==> config.mk <==
export PLATFORM = asap7
export DESIGN_NAME = pipeline_mem_stage
export DESIGN_NICKNAME = d
export VERILOG_FILES = /design/src/rtl/pipeline_mem_stage_pkg.sv /design/src/rtl/pipeline_mem_stage_align.sv /design/src/rtl/pipeline_mem_stage.sv
export SDC_FILE = /design/constraint.sdc
export NUM_CORES = 1
export LEC_CHECK = 0
export ABC_AREA = 1
export ABC_CLOCK_PERIOD_IN_PS = 580
export BUFFER_PORTS_ARGS = -buffer_cell BUFx4_ASAP7_75t_R
export CAP_MARGIN = 20
export CORE_MARGIN = 1
export CORE_UTILIZATION = 58
export CORNER = TC
export DETAILED_ROUTE_END_ITERATION = 8
export PLACE_DENSITY_LB_ADDON = 0.1
export RECOVER_POWER = 25
export REMOVE_ABC_BUFFERS = 1
export SLEW_MARGIN = 20
export SYNTH_ARGS = -nofsm -noshare
export SYNTH_HDL_FRONTEND = slang
export SYNTH_SLANG_ARGS = --single-unit
==> constraint.sdc <==
# times in ps, capacitances in fF
create_clock -name clk -period 580 [get_ports clk]
set_input_delay 29 -clock clk [delete_from_list [all_inputs] [get_ports clk]]
set_output_delay 29 -clock clk [all_outputs]
set_load 1 [all_outputs]
==> src/rtl/pipeline_mem_stage_pkg.sv <==
// Shared encodings for the MEM stage: funct3 access widths and the access FSM states.
package pipeline_mem_stage_pkg;

    localparam logic [2:0] F3_B  = 3'b000;
    localparam logic [2:0] F3_H  = 3'b001;
    localparam logic [2:0] F3_W  = 3'b010;
    localparam logic [2:0] F3_BU = 3'b100;
    localparam logic [2:0] F3_HU = 3'b101;

    typedef enum logic [1:0] {
        ST_IDLE = 2'd0,
        ST_REQ  = 2'd1,
        ST_WAIT = 2'd2,
        ST_DONE = 2'd3
    } mem_state_e;

    // Halfwords need an even address, words a 4-byte aligned one; bytes never fault.
    function automatic logic is_misaligned(input logic [2:0] f3, input logic [1:0] off);
        logic r;
        r = 1'b0;
        case (f3)
            F3_H, F3_HU: r = off[0];
            F3_W:        r = |off;
            default:     r = 1'b0;
        endcase
        return r;
    endfunction

endpackage

==> src/rtl/pipeline_mem_stage_align.sv <==
// Byte-lane steering: store strobes/replicated data from the live instruction,
// load field extraction and sign/zero extension from the returned word.
module pipeline_mem_stage_align
    import pipeline_mem_stage_pkg::*;
(
    input  logic [2:0]  st_f3,
    input  logic [1:0]  st_off,
    input  logic [31:0] rs2,
    output logic [3:0]  wstrb,
    output logic [31:0] wdata,
    input  logic [2:0]  ld_f3,
    input  logic [1:0]  ld_off,
    input  logic [31:0] rdata,
    output logic [31:0] ld_data
);

    logic [7:0]  byte_sel;
    logic [15:0] half_sel;

    always_comb begin
        wstrb = 4'b1111;
        wdata = rs2;
        case (st_f3)
            F3_B, F3_BU: begin
                wstrb = 4'b0001 << st_off;
                wdata = {4{rs2[7:0]}};
            end
            F3_H, F3_HU: begin
                wstrb = 4'b0011 << {st_off[1], 1'b0};
                wdata = {2{rs2[15:0]}};
            end
            default: ;
        endcase
    end

    assign byte_sel = rdata[{ld_off, 3'b000} +: 8];
    assign half_sel = rdata[{ld_off[1], 4'b0000} +: 16];

    always_comb begin
        ld_data = rdata;
        case (ld_f3)
            F3_B:    ld_data = {{24{byte_sel[7]}}, byte_sel};
            F3_H:    ld_data = {{16{half_sel[15]}}, half_sel};
            F3_BU:   ld_data = {24'd0, byte_sel};
            F3_HU:   ld_data = {16'd0, half_sel};
            default: ld_data = rdata;
        endcase
    end

endmodule

==> src/rtl/pipeline_mem_stage.sv <==
// MEM stage: runs one data-memory access per instruction over a valid/ready port,
// stalling upstream until it completes, and resolves the branch decision.
module pipeline_mem_stage
    import pipeline_mem_stage_pkg::*;
#(
    parameter int ADDR_W = 32,
    parameter int DATA_W = 32
) (
    input  logic                clk,
    input  logic                rst,
    input  logic                valid_in_MEM,
    input  logic [ADDR_W-1:0]   ALU_out_in_MEM,
    input  logic [DATA_W-1:0]   Rs2_in_MEM,
    input  logic                MemRead_in_MEM,
    input  logic                MemWrite_in_MEM,
    input  logic [2:0]          funct3_in_MEM,
    input  logic                Branch_in_MEM,
    input  logic                zero_in_MEM,
    output logic                PCSrc_out_MEM,
    output logic                stall_out_MEM,
    output logic                valid_out_MEM,
    output logic [DATA_W-1:0]   Data_out_MEM,
    output logic [ADDR_W-1:0]   ALU_out_out_MEM,
    output logic                misalign_out_MEM,
    output logic                dmem_req_valid,
    input  logic                dmem_req_ready,
    output logic [ADDR_W-1:0]   dmem_addr,
    output logic                dmem_we,
    output logic [DATA_W/8-1:0] dmem_wstrb,
    output logic [DATA_W-1:0]   dmem_wdata,
    input  logic                dmem_rsp_valid,
    input  logic [DATA_W-1:0]   dmem_rdata
);

    mem_state_e state, state_nxt;

    logic                mem_op, misaligned, mem_go;
    logic [ADDR_W-1:0]   addr_q;
    logic [DATA_W-1:0]   wdata_q, data_q, wdata_c, ld_data;
    logic [DATA_W/8-1:0] wstrb_q, wstrb_c;
    logic                we_q;
    logic [2:0]          f3_q;
    logic [1:0]          off_q;

    assign mem_op     = valid_in_MEM & (MemRead_in_MEM | MemWrite_in_MEM);
    assign misaligned = is_misaligned(funct3_in_MEM, ALU_out_in_MEM[1:0]);
    assign mem_go     = mem_op & ~misaligned;

    pipeline_mem_stage_align u_align (
        .st_f3   (funct3_in_MEM),
        .st_off  (ALU_out_in_MEM[1:0]),
        .rs2     (Rs2_in_MEM),
        .wstrb   (wstrb_c),
        .wdata   (wdata_c),
        .ld_f3   (f3_q),
        .ld_off  (off_q),
        .rdata   (dmem_rdata),
        .ld_data (ld_data)
    );

    always_ff @(posedge clk) begin
        if (rst) state <= ST_IDLE;
        else     state <= state_nxt;
    end

    always_comb begin
        state_nxt = state;
        case (state)
            ST_IDLE: if (mem_go)         state_nxt = ST_REQ;
            ST_REQ:  if (dmem_req_ready) state_nxt = we_q ? ST_DONE : ST_WAIT;
            ST_WAIT: if (dmem_rsp_valid) state_nxt = ST_DONE;
            ST_DONE:                     state_nxt = ST_IDLE;
            default:                     state_nxt = ST_IDLE;
        endcase
    end

    // Request payload is captured once in IDLE so it stays stable across a stalled REQ.
    always_ff @(posedge clk) begin
        if (rst) begin
            addr_q  <= '0;
            wdata_q <= '0;
            wstrb_q <= '0;
            we_q    <= 1'b0;
            f3_q    <= '0;
            off_q   <= '0;
            data_q  <= '0;
        end else begin
            if (state == ST_IDLE && mem_go) begin
                addr_q  <= {ALU_out_in_MEM[ADDR_W-1:2], 2'b00};
                wdata_q <= MemWrite_in_MEM ? wdata_c : '0;
                wstrb_q <= MemWrite_in_MEM ? wstrb_c : '0;
                we_q    <= MemWrite_in_MEM;
                f3_q    <= funct3_in_MEM;
                off_q   <= ALU_out_in_MEM[1:0];
            end
            if (state == ST_WAIT && dmem_rsp_valid)
                data_q <= ld_data;
        end
    end

    assign dmem_req_valid   = (state == ST_REQ);
    assign dmem_addr        = addr_q;
    assign dmem_we          = we_q;
    assign dmem_wstrb       = wstrb_q;
    assign dmem_wdata       = wdata_q;

    assign stall_out_MEM    = mem_go & (state != ST_DONE);
    // Non-memory and faulting instructions flow straight through without waiting.
    assign valid_out_MEM    = (state == ST_DONE) | (valid_in_MEM & ~mem_go);
    assign misalign_out_MEM = mem_op & misaligned;
    assign PCSrc_out_MEM    = valid_in_MEM & Branch_in_MEM & zero_in_MEM;
    assign Data_out_MEM     = data_q;
    assign ALU_out_out_MEM  = ALU_out_in_MEM;

endmodule

==> results of run 1 <==
## routing by layer
layer  vias up  share of wire
M7           -              0
M6           0              0
M5           0          0.050
M4         140           0.11
M3         451           0.47
M2        4046           0.37
M1        3112              -
## flip-flops by register name, indices dropped and copies added (netlist names)
register / flops
Data_out_MEM: 32
dmem_addr: 30
state: 2
dmem_wdata: 32
f3_q: 3
off_q: 2
dmem_wstrb: 4
dmem_we: 1
## stage by stage
step / cells / setup TNS (ps) / util
floorplan: 737 / -3424 / -
global placement: 1084 / 0 / 0.695
detailed placement: 1084 / 0 / 0.695
CTS: 1146 / 0 / 0.730
global route: 1153 / 0 / 0.736
finish: 1153 / 0 / 0.736
## critical path: cells and delay by family, from the launching register on
kind | cells | cell delay (ps)
DFF | 1 | 120
and+or+nand+nor | 2 | 92
AOI/OAI and AO/OA | 2 | 50
buffers and inverters | 1 | 46
## power breakdown
| group | internal [mW] | switching [mW] | leakage, nW |
|---|---|---|---|
| Combinational | 0.140 | 0.233 | 96.0 |
| Clock | 0.0903 | 0.0803 | 3.96 |
| Sequential | 0.263 | 0.0164 | 23.5 |
| Total | 0.493 | 0.330 | 123 |
## worst paths after layout
| kind | to | slack, ps | cells after the start |
|---|---|---|---|
| setup / recovery | Data_out_MEM[20]$_SDFFE_PP0P_ | 252 | 5 |
| hold / removal | Data_out_MEM[1]$_SDFFE_PP0P_ | 3 | 4 |
| setup reg to reg | Data_out_MEM[20]$_SDFFE_PP0P_ | 252 | 5 |
| hold reg to reg | dmem_wdata[20]$_SDFFE_PP0P_ | 62 | 3 |
## cell type report
type,count,area (µm²),area share
clock buffer,13,2.43,0.0188
tie,2,0.0875,0.000676
clock inverter,3,0.335,0.00259
sequential,106,30.9,0.239
inverter,135,6.09,0.0471
multi-input combinational,494,56.5,0.437
tap,98,2.86,0.0221
timing repair buffer,302,30.1,0.233
## cells in the final DEF (no fill, tap or decap)
| cell | n |
|---|---|
| NOR2x1 | 13 |
| OA211x2 | 8 |
| BUFx4 | 252 |
| BUFx16f | 2 |
| OR3x1 | 1 |
| DFFHQNx1 | 106 |
| OAI21x1 | 85 |
| OR2x2 | 1 |
| OA21x2 | 46 |
| BUFx3 | 2 |
| INVx2 | 4 |
| AND3x1 | 4 |
| BUFx2 | 49 |
| BUFx6f | 5 |
| INVx5 | 1 |
| AO22x1 | 1 |
| AND2x2 | 23 |
| INVx1 | 128 |
| NAND3x1 | 74 |
| NOR3x1 | 3 |
| BUFx10 | 2 |
| BUFx24 | 3 |
| TIELOx1 | 2 |
| INVx6 | 3 |
| INVx3 | 2 |
| AO21x1 | 37 |
| NAND2x1 | 53 |
| NOR2x2 | 2 |
| AOI21x1 | 143 |
## cell families after synthesis
group | share of synthesized area
flops | 0.300
other cells | 0.000425
compound gates | 0.346
buf+inv | 0.150
simple gates | 0.204
==> impl_metrics.toml, run 1 <==
[global_route]
use_m2 = 0.262
grt_first_pass_wirelength_um = 3460
grt_use_m4 = 0.0382
grt_remaining_overflow = 0
grt_usage = 0.115
top_usage_layer = "M2"
use_m3 = 0.221
grt_pass1_vias = 7382
grt_max_degree = 81

[place]
dp.final_hpwl_um = 1540
io_buffers = 243
routabilityCongestion = 0.558
place_area_um2 = 122
dp_slack_ps = 226

[floorplanning]
core-area_um2 = 176
die_x_um = 15.3
ios = 246
rows = 49
initial_core_util = 0.585
die-area_um2 = 235
dieHeight_um = 15.3

[yosys]
ys.flop_type = "DFFHQNx1"
synth_area_leaders = "DFFHQNx1 30%, AOI21x1 16%, NAND3x1 12%"
async_flop_share = 0
synthesis.area_um2 = 103
ys_top_cells_by_count = "143 x AOI21x1, 128 x INVx1, 106 x DFFHQNx1"
ys_ff_latch = 106
yosysTopAreaCell = "DFFHQNx1"
ys_types = 27
yosysWarnings = 1
ys_seq_area_frac = 0.300
yosysMostFrequentCell = "AOI21x1"
syn_avg_cell_area_um2 = 0.123
netlist.area_leader.share = 0.300
synthCells = 839

[route]
drtPass1Iterations = 4
drt_iter0_drc = 203
vias_per_cell = 6.72
wl_m4_um = 242
wl_um = 2190
ant_nets = 0
drcViolationCount = 0
m2Wirelength_um = 812
wl_per_cell_um = 1.90
routed-wl-m3_um = 1030
via_count = 7749

[cts]
cts_setup_buffers = 0
clk_latency_ps = 68
clkSlewWorstSetupHoldPaths_ps = 33
numCtsBuffers = 9
clock-sinks = 106
root_buffer = "BUFx4"
htree_num_levels = 3
hold_buffers = 46
cts_buffer_depth = 2
post_cts_resized = 0
cts_tree = "done"

[final_layout]
fin_nets = 1158
diodes = 0
num-fill-cells = 917
postLayoutCellArea_um2 = 129
area_growth_pct = 25.7
drive_above_1_share = 0.384

[worst_hold_path]
hold_path_class = "in2reg"
hp-start = "dmem_rdata[1]"

[pwr]
fin_total_pwr_mw = 0.823
p_leak_nw = 123
p_per_area_nw_per_um2 = 6360
vdd_drop_max_v = 0.00305

[critical_path]
critPathMaxFanout = 18
cp_slowest_cell = "DFFHQNx1"
critPathLaunchType = "register"
crit_start = "f3_q[1]$_SDFFE_PP0P_"
worstPathRequired_ps = 633
critPathMaxStageDelay_ps = 120
end_kind = "register"
critPathKind = "reg2reg"
cp.arrival_ps = 381
cp_common_cell = "AOI21x1"
crit_chain = "INVx6, OR3x1, AOI21x1, NOR2x2, AOI21x1"
rr_startpoint = "f3_q[1]$_SDFFE_PP0P_"

[timing]
timing.final.crit_share = 0.566
relSlewSlack = 0.247
max_freq_mhz = 3040
rsz0062_at_grt = "no"
tightest_slew_ps = 241
setup_slack_ps = 252
setup_viol_count_final = 0
finalClockSkew_ps = 5.17
timing_hold_violations_final = 0
final_max_slew_viol_count = 0
finalCriticalPeriod_ps = 328
whs_ps = 2.77

[status]
status = "completed"

[run]
maxCapViolCount = 0
Power figures use the tool's default switching activity.
==> run 2, diff against run 1 <==
ABC_CLOCK_PERIOD_IN_PS = 324   (was 580)
CORE_UTILIZATION = 54   (was 58)
clock period = 324 ps   (was 580 ps; I/O delays follow)
==> run 2 against run 1 <==
Clock skew grew 0.18 ps. Global-route usage is essentially flat. Worst hold slack lost 0.14 ps. First-iteration DRC count grew 22%. Cell count grew 7.5%. Highest routed layer unchanged.
==> impl_metrics.toml, run 2 (synthesis results as in run 1) <==
[status]
status = "completed"

[timing]
relSlewSlack = 0.462
setup_slack_ps = 47.3
timing_hold_violations_final = 0
timing.final.crit_share = 0.854
max_freq_mhz = 3610
tightest_slew_ps = 172
finalClockSkew_ps = 5.35
finalCriticalPeriod_ps = 277
setup_viol_count_final = 0
rsz0062_at_grt = "no"
final_max_slew_viol_count = 0

[critical_path]
critPathLaunchType = "register"
r2r_cells = 4
critPathBufInv = 1
crit_chain = "AND2x2, BUFx10, NAND3x1, AOI21x1"
critPathMaxFanout = 72
cp.arrival_ps = 338
cp_slowest_cell = "DFFHQNx1"
critPathMaxStageDelay_ps = 76
critPathKind = "reg2reg"
end_kind = "register"
cp_top_family = "simple AND/OR/NAND/NOR gates"
worstPathRequired_ps = 385
path_depth = 4

[final_layout]
area_growth_pct = 31.2
fin_nets = 1242
drive_above_1_share = 0.429
fin_cells = 1239
diodes = 0
mostFrequentLayoutCell = "BUFx4"
postLayoutCellArea_um2 = 135
layout_common_cells = "252 x BUFx4, 143 x AOI21x1, 128 x INVx1, 119 x BUFx2, 106 x DFFHQNx1"
num-fill-cells = 1003

[route]
drcViolationCount = 0
vias_per_cell = 6.62
drt_iter0_drc = 247
drtPass1Iterations = 6
wl_um = 2330
ant_nets = 0
wl_per_cell_um = 1.88
via_count = 8204

[cts]
htree_num_levels = 3
cts_buffer_depth = 2
numCtsBuffers = 9
clock-sinks = 106
post_cts_resized = 0
clk_latency_ps = 68
cts_tree = "done"
root_buffer = "BUFx4"
clkSlewWorstSetupHoldPaths_ps = 33

[global_route]
grt_pass1_vias = 7756
grt_remaining_overflow = 0
grt_usage = 0.115
grt_first_pass_wirelength_um = 3740
grt_max_degree = 73

[floorplanning]
rows = 50
initial_core_util = 0.553
dieHeight_um = 15.8
die_x_um = 15.8
core-area_um2 = 186
ios = 246
die-area_um2 = 250

[worst_hold_path]
hold_path_class = "in2reg"
hold_path_depth = 5

[place]
routabilityCongestion = 0.555
placed_cells = 1105
place_area_um2 = 124
dp_slack_ps = 50.5
io_buffers = 243
dp.final_hpwl_um = 1660

[run]
maxCapViolCount = 0

[pwr]
vdd_drop_max_v = 0.00680
p_leak_nw = 129
p_per_area_nw_per_um2 = 10800
## run 2: per-layer routing
metal | global-route usage | wire length (µm) | vias to the layer above
M2 | 0.268 | 885 | 4295
M1 | - | - | 3280
M4 | 0.0350 | 246 | 126
M7 | 0 | 0 | -
M3 | 0.223 | 1100 | 503
M6 | 0 | 0 | 0
M5 | 0.0350 | 100 | 0
## run 2: layout make-up
| class | count | area [µm²] | area share |
|---|---|---|---|
| Multi-Input combinational cell | 494 | 56.5 | 0.419 |
| Tap cell | 100 | 2.92 | 0.0216 |
| Clock buffer | 12 | 1.87 | 0.0138 |
| Tie cell | 2 | 0.0875 | 0.000648 |
| Inverter | 135 | 6.09 | 0.0451 |
| Clock inverter | 4 | 0.335 | 0.00248 |
| Timing Repair Buffer | 386 | 36.3 | 0.269 |
| Sequential cell | 106 | 30.9 | 0.229 |
## run 2: report_power, final
group | total, mW | internal [mW] | switching, mW
registers | 0.497 | 0.472 | 0.0259
clock network | 0.259 | 0.121 | 0.138
logic | 0.705 | 0.274 | 0.431
## run 2: worst paths after layout
check,startpoint,end,slack (ps)
setup / recovery,state[1]$_SDFFE_PP0P_,dmem_addr[15]$_SDFFE_PP0P_,47
hold reg to reg,dmem_addr[11]$_SDFFE_PP0P_,dmem_addr[11]$_SDFFE_PP0P_,62
hold / removal,Rs2_in_MEM[15],dmem_wdata[15]$_SDFFE_PP0P_,3
setup reg to reg,state[1]$_SDFFE_PP0P_,dmem_addr[15]$_SDFFE_PP0P_,47
## run 2: through the flow
| step | power (mW) | hold WS, ps | TNS (ps) | util |
|---|---|---|---|---|
| final | 1.46 | 2.63 | 0 | 0.726 |
| after global routing | 1.51 | 0.0401 | 0 | 0.726 |
| after CTS | 1.47 | 0.179 | 0 | 0.725 |
| after detailed placement | 1.20 | 52.9 | 0 | 0.668 |
| after global placement | 1.20 | 52.6 | 0 | 0.668 |
| after floorplan | 0.956 | 10.9 | -22359 | - |
## run 2: worst reg2reg max path: cells and delay by family (launching register included)
family,cells,stage delay [ps]
simple gates,2,138
compound gates,1,15
buf+inv,1,42
flops,1,76
## run 2: repair_timing
| item | in CTS | in global routing |
|---|---|---|
| setup buffers | 0 | 0 |
| endpoints found under the hold margin | 76 | 3 |
| hold buffers | 115 | 3 |
==> run 3, diff against run 2 <==
ABC_AREA = unset   (was 1)
CORE_UTILIZATION = 51   (was 54)
==> run 3 against run 2 <==
Wire length decreased by 3.0%. Synthesized cell count shrank 20%. Register-to-register slack worse by 23 ps. Total power decreased by 33%. Setup slack worse by 23 ps. Sequential cell count is the same. Combinational power shrank 53%. Cell area fell by 11%. Critical path type unchanged. Highest routed layer is now M6.
==> impl_metrics.toml, run 3 <==
[yosys]
yosysWarnings = 1
syn_avg_cell_area_um2 = 0.124
synthCells = 675
ys_top_cells_by_count = "137 x INVx1, 106 x DFFHQNx1, 73 x BUFx2"
ys_types = 35
async_flop_share = 0
ys_ff_latch = 106
synthesis.area_um2 = 83.8
ys.flop_type = "DFFHQNx1"
synth_area_leaders = "DFFHQNx1 37%, OA211x2 8.6%, AOI221x1 7.5%"
ys_seq_area_frac = 0.369
yosysMostFrequentCell = "INVx1"
netlist.area_leader.share = 0.369
yosysTopAreaCell = "DFFHQNx1"

[cts]
htree_num_levels = 3
root_buffer = "BUFx4"
clock-sinks = 106
cts_setup_buffers = 0
clkSlewWorstSetupHoldPaths_ps = 31
numCtsBuffers = 9
cts_tree = "done"
clk_latency_ps = 68
cts_buffer_depth = 2

[place]
placed_cells = 939
io_buffers = 243
routabilityCongestion = 0.557
place_area_um2 = 106
dp_slack_ps = 34.6
dp.final_hpwl_um = 1570

[timing]
setup_slack_ps = 24.0
rsz0062_at_grt = "no"
final_max_slew_viol_count = 0
finalCriticalPeriod_ps = 300
setup_viol_count_final = 0
tightest_slew_ps = 124
finalClockSkew_ps = 4.49
max_freq_mhz = 3330
timing.final.crit_share = 0.926
relSlewSlack = 0.613
timing_hold_violations_final = 0

[route]
wl_per_cell_um = 1.99
routed-wl-m3_um = 1110
wl_um = 2260
via_count = 7594
wl_m4_um = 258
drtPass1Iterations = 4
vias_per_cell = 6.70
drcViolationCount = 0
ant_nets = 0
m2Wirelength_um = 747
drt_iter0_drc = 236

[status]
status = "completed"

[critical_path]
worstPathRequired_ps = 381
end_kind = "register"
critPathLaunchType = "register"
critPathMaxStageDelay_ps = 94
cp_slowest_cell = "DFFHQNx1"
critPathMaxFanout = 17
crit_chain = "INVx3, OAI21x1, OR3x1, AOI221x1, BUFx2"
critPathKind = "reg2reg"
cp.arrival_ps = 357

[final_layout]
drive_above_1_share = 0.533
postLayoutCellArea_um2 = 121
diodes = 0
layout_common_cells = "252 x BUFx4, 181 x BUFx2, 137 x INVx1, 106 x DFFHQNx1, 62 x OA211x2"
area_growth_pct = 43.7
fin_nets = 1142
mostFrequentLayoutCell = "BUFx4"
fin_cells = 1133

[floorplanning]
initial_core_util = 0.518
dieHeight_um = 14.8
core-area_um2 = 162
die_x_um = 14.8
die-area_um2 = 220
rows = 47
ios = 246

[pwr]
fin_total_pwr_mw = 0.981
vdd_drop_max_v = 0.00293
p_leak_nw = 115
p_per_area_nw_per_um2 = 8140

[global_route]
grt_remaining_overflow = 0
grt_max_degree = 39
grt_pass1_vias = 7545
grt_first_pass_wirelength_um = 3560
grt_usage = 0.123

[worst_hold_path]
hold_path_class = "in2reg"

[run]
maxCapViolCount = 0
-- run 3: changes by cell type in the layout (fill, tap and decap cells not counted), sizes merged, moves of 21 or more --
cell,before,now
OAI21,85,3
AOI21,143,15
OA21,46,24
NAND3,74,2
OAI22,0,21
BUF,398,448
OA211,8,62
AOI221,0,31
-- run 3: what timing repair did --
action	CTS	global route
endpoints found under the setup margin	0	3
resized for setup	0	1
endpoints found under the hold margin	102	7
hold buffers	171	7
-- run 3: path summary, 6_finish.rpt --
path                                    start  cells after the start                           end  slack, ps
setup / recovery        off_q[1]$_SDFFE_PP0P_                      5  Data_out_MEM[6]$_SDFFE_PP0P_         24
hold / removal                 Rs2_in_MEM[25]                      5   dmem_wdata[25]$_SDFFE_PP0P_          4
setup reg to reg        off_q[1]$_SDFFE_PP0P_                      5  Data_out_MEM[6]$_SDFFE_PP0P_         24
hold reg to reg   dmem_wdata[29]$_SDFFE_PP0P_                      1   dmem_wdata[29]$_SDFFE_PP0P_         51
-- run 3: worst max-delay path, delay by kind of cell (launching register included) --
kind	cells	cell delay, ps
AOI/OAI and AO/OA	2	71
buffers and inverters	2	73
and+or+nand+nor	1	47
DFF	1	94
-- run 3: cells by family after synthesis --
group,Yosys count,synth area share
other,1,0.000522
flip-flops,106,0.369
AO/OA/AOI/OAI,238,0.359
buffers and inverters,228,0.158
AND/OR/NAND/NOR,102,0.113
-- run 3: metal layers --
metal	part of all wire	GRT usage	vias to the layer above
M1	-	-	2973
M2	0.33	0.241	3916
M3	0.49	0.250	545
M4	0.11	0.0580	158
M5	0.063	0.0532	2
M6	0.00044	0	0
M7	0	0	-
-- run 3: stage by stage --
| stage | hold WS [ps] | utilization | setup TNS, ps |
|---|---|---|---|
| after floorplan | 11.9 | - | -119 |
| after global placement | 51.3 | 0.655 | 0 |
| after detailed placement | 51.7 | 0.655 | 0 |
| after CTS | 0.326 | 0.742 | 0 |
| after global routing | 0.0266 | 0.745 | 0 |
| final | 4.26 | 0.745 | 0 |
-- run 3: layout make-up --
cell class	count	area (µm²)
fillers	762	41.2
clock inverters	4	0.423
clock buffers	12	1.22
well taps	94	2.74
inverters	139	6.14
repair buffers	436	39.4
flip-flops and latches	106	30.9
tie cells	2	0.0875
multi-input cells	340	39.6
-- run 3: power by group --
part | total [mW] | switching (mW) | internal (mW)
Combinational | 0.329 | 0.147 | 0.182
Clock | 0.210 | 0.137 | 0.0729
Sequential | 0.443 | 0.0161 | 0.427
Total | 0.981 | 0.300 | 0.681
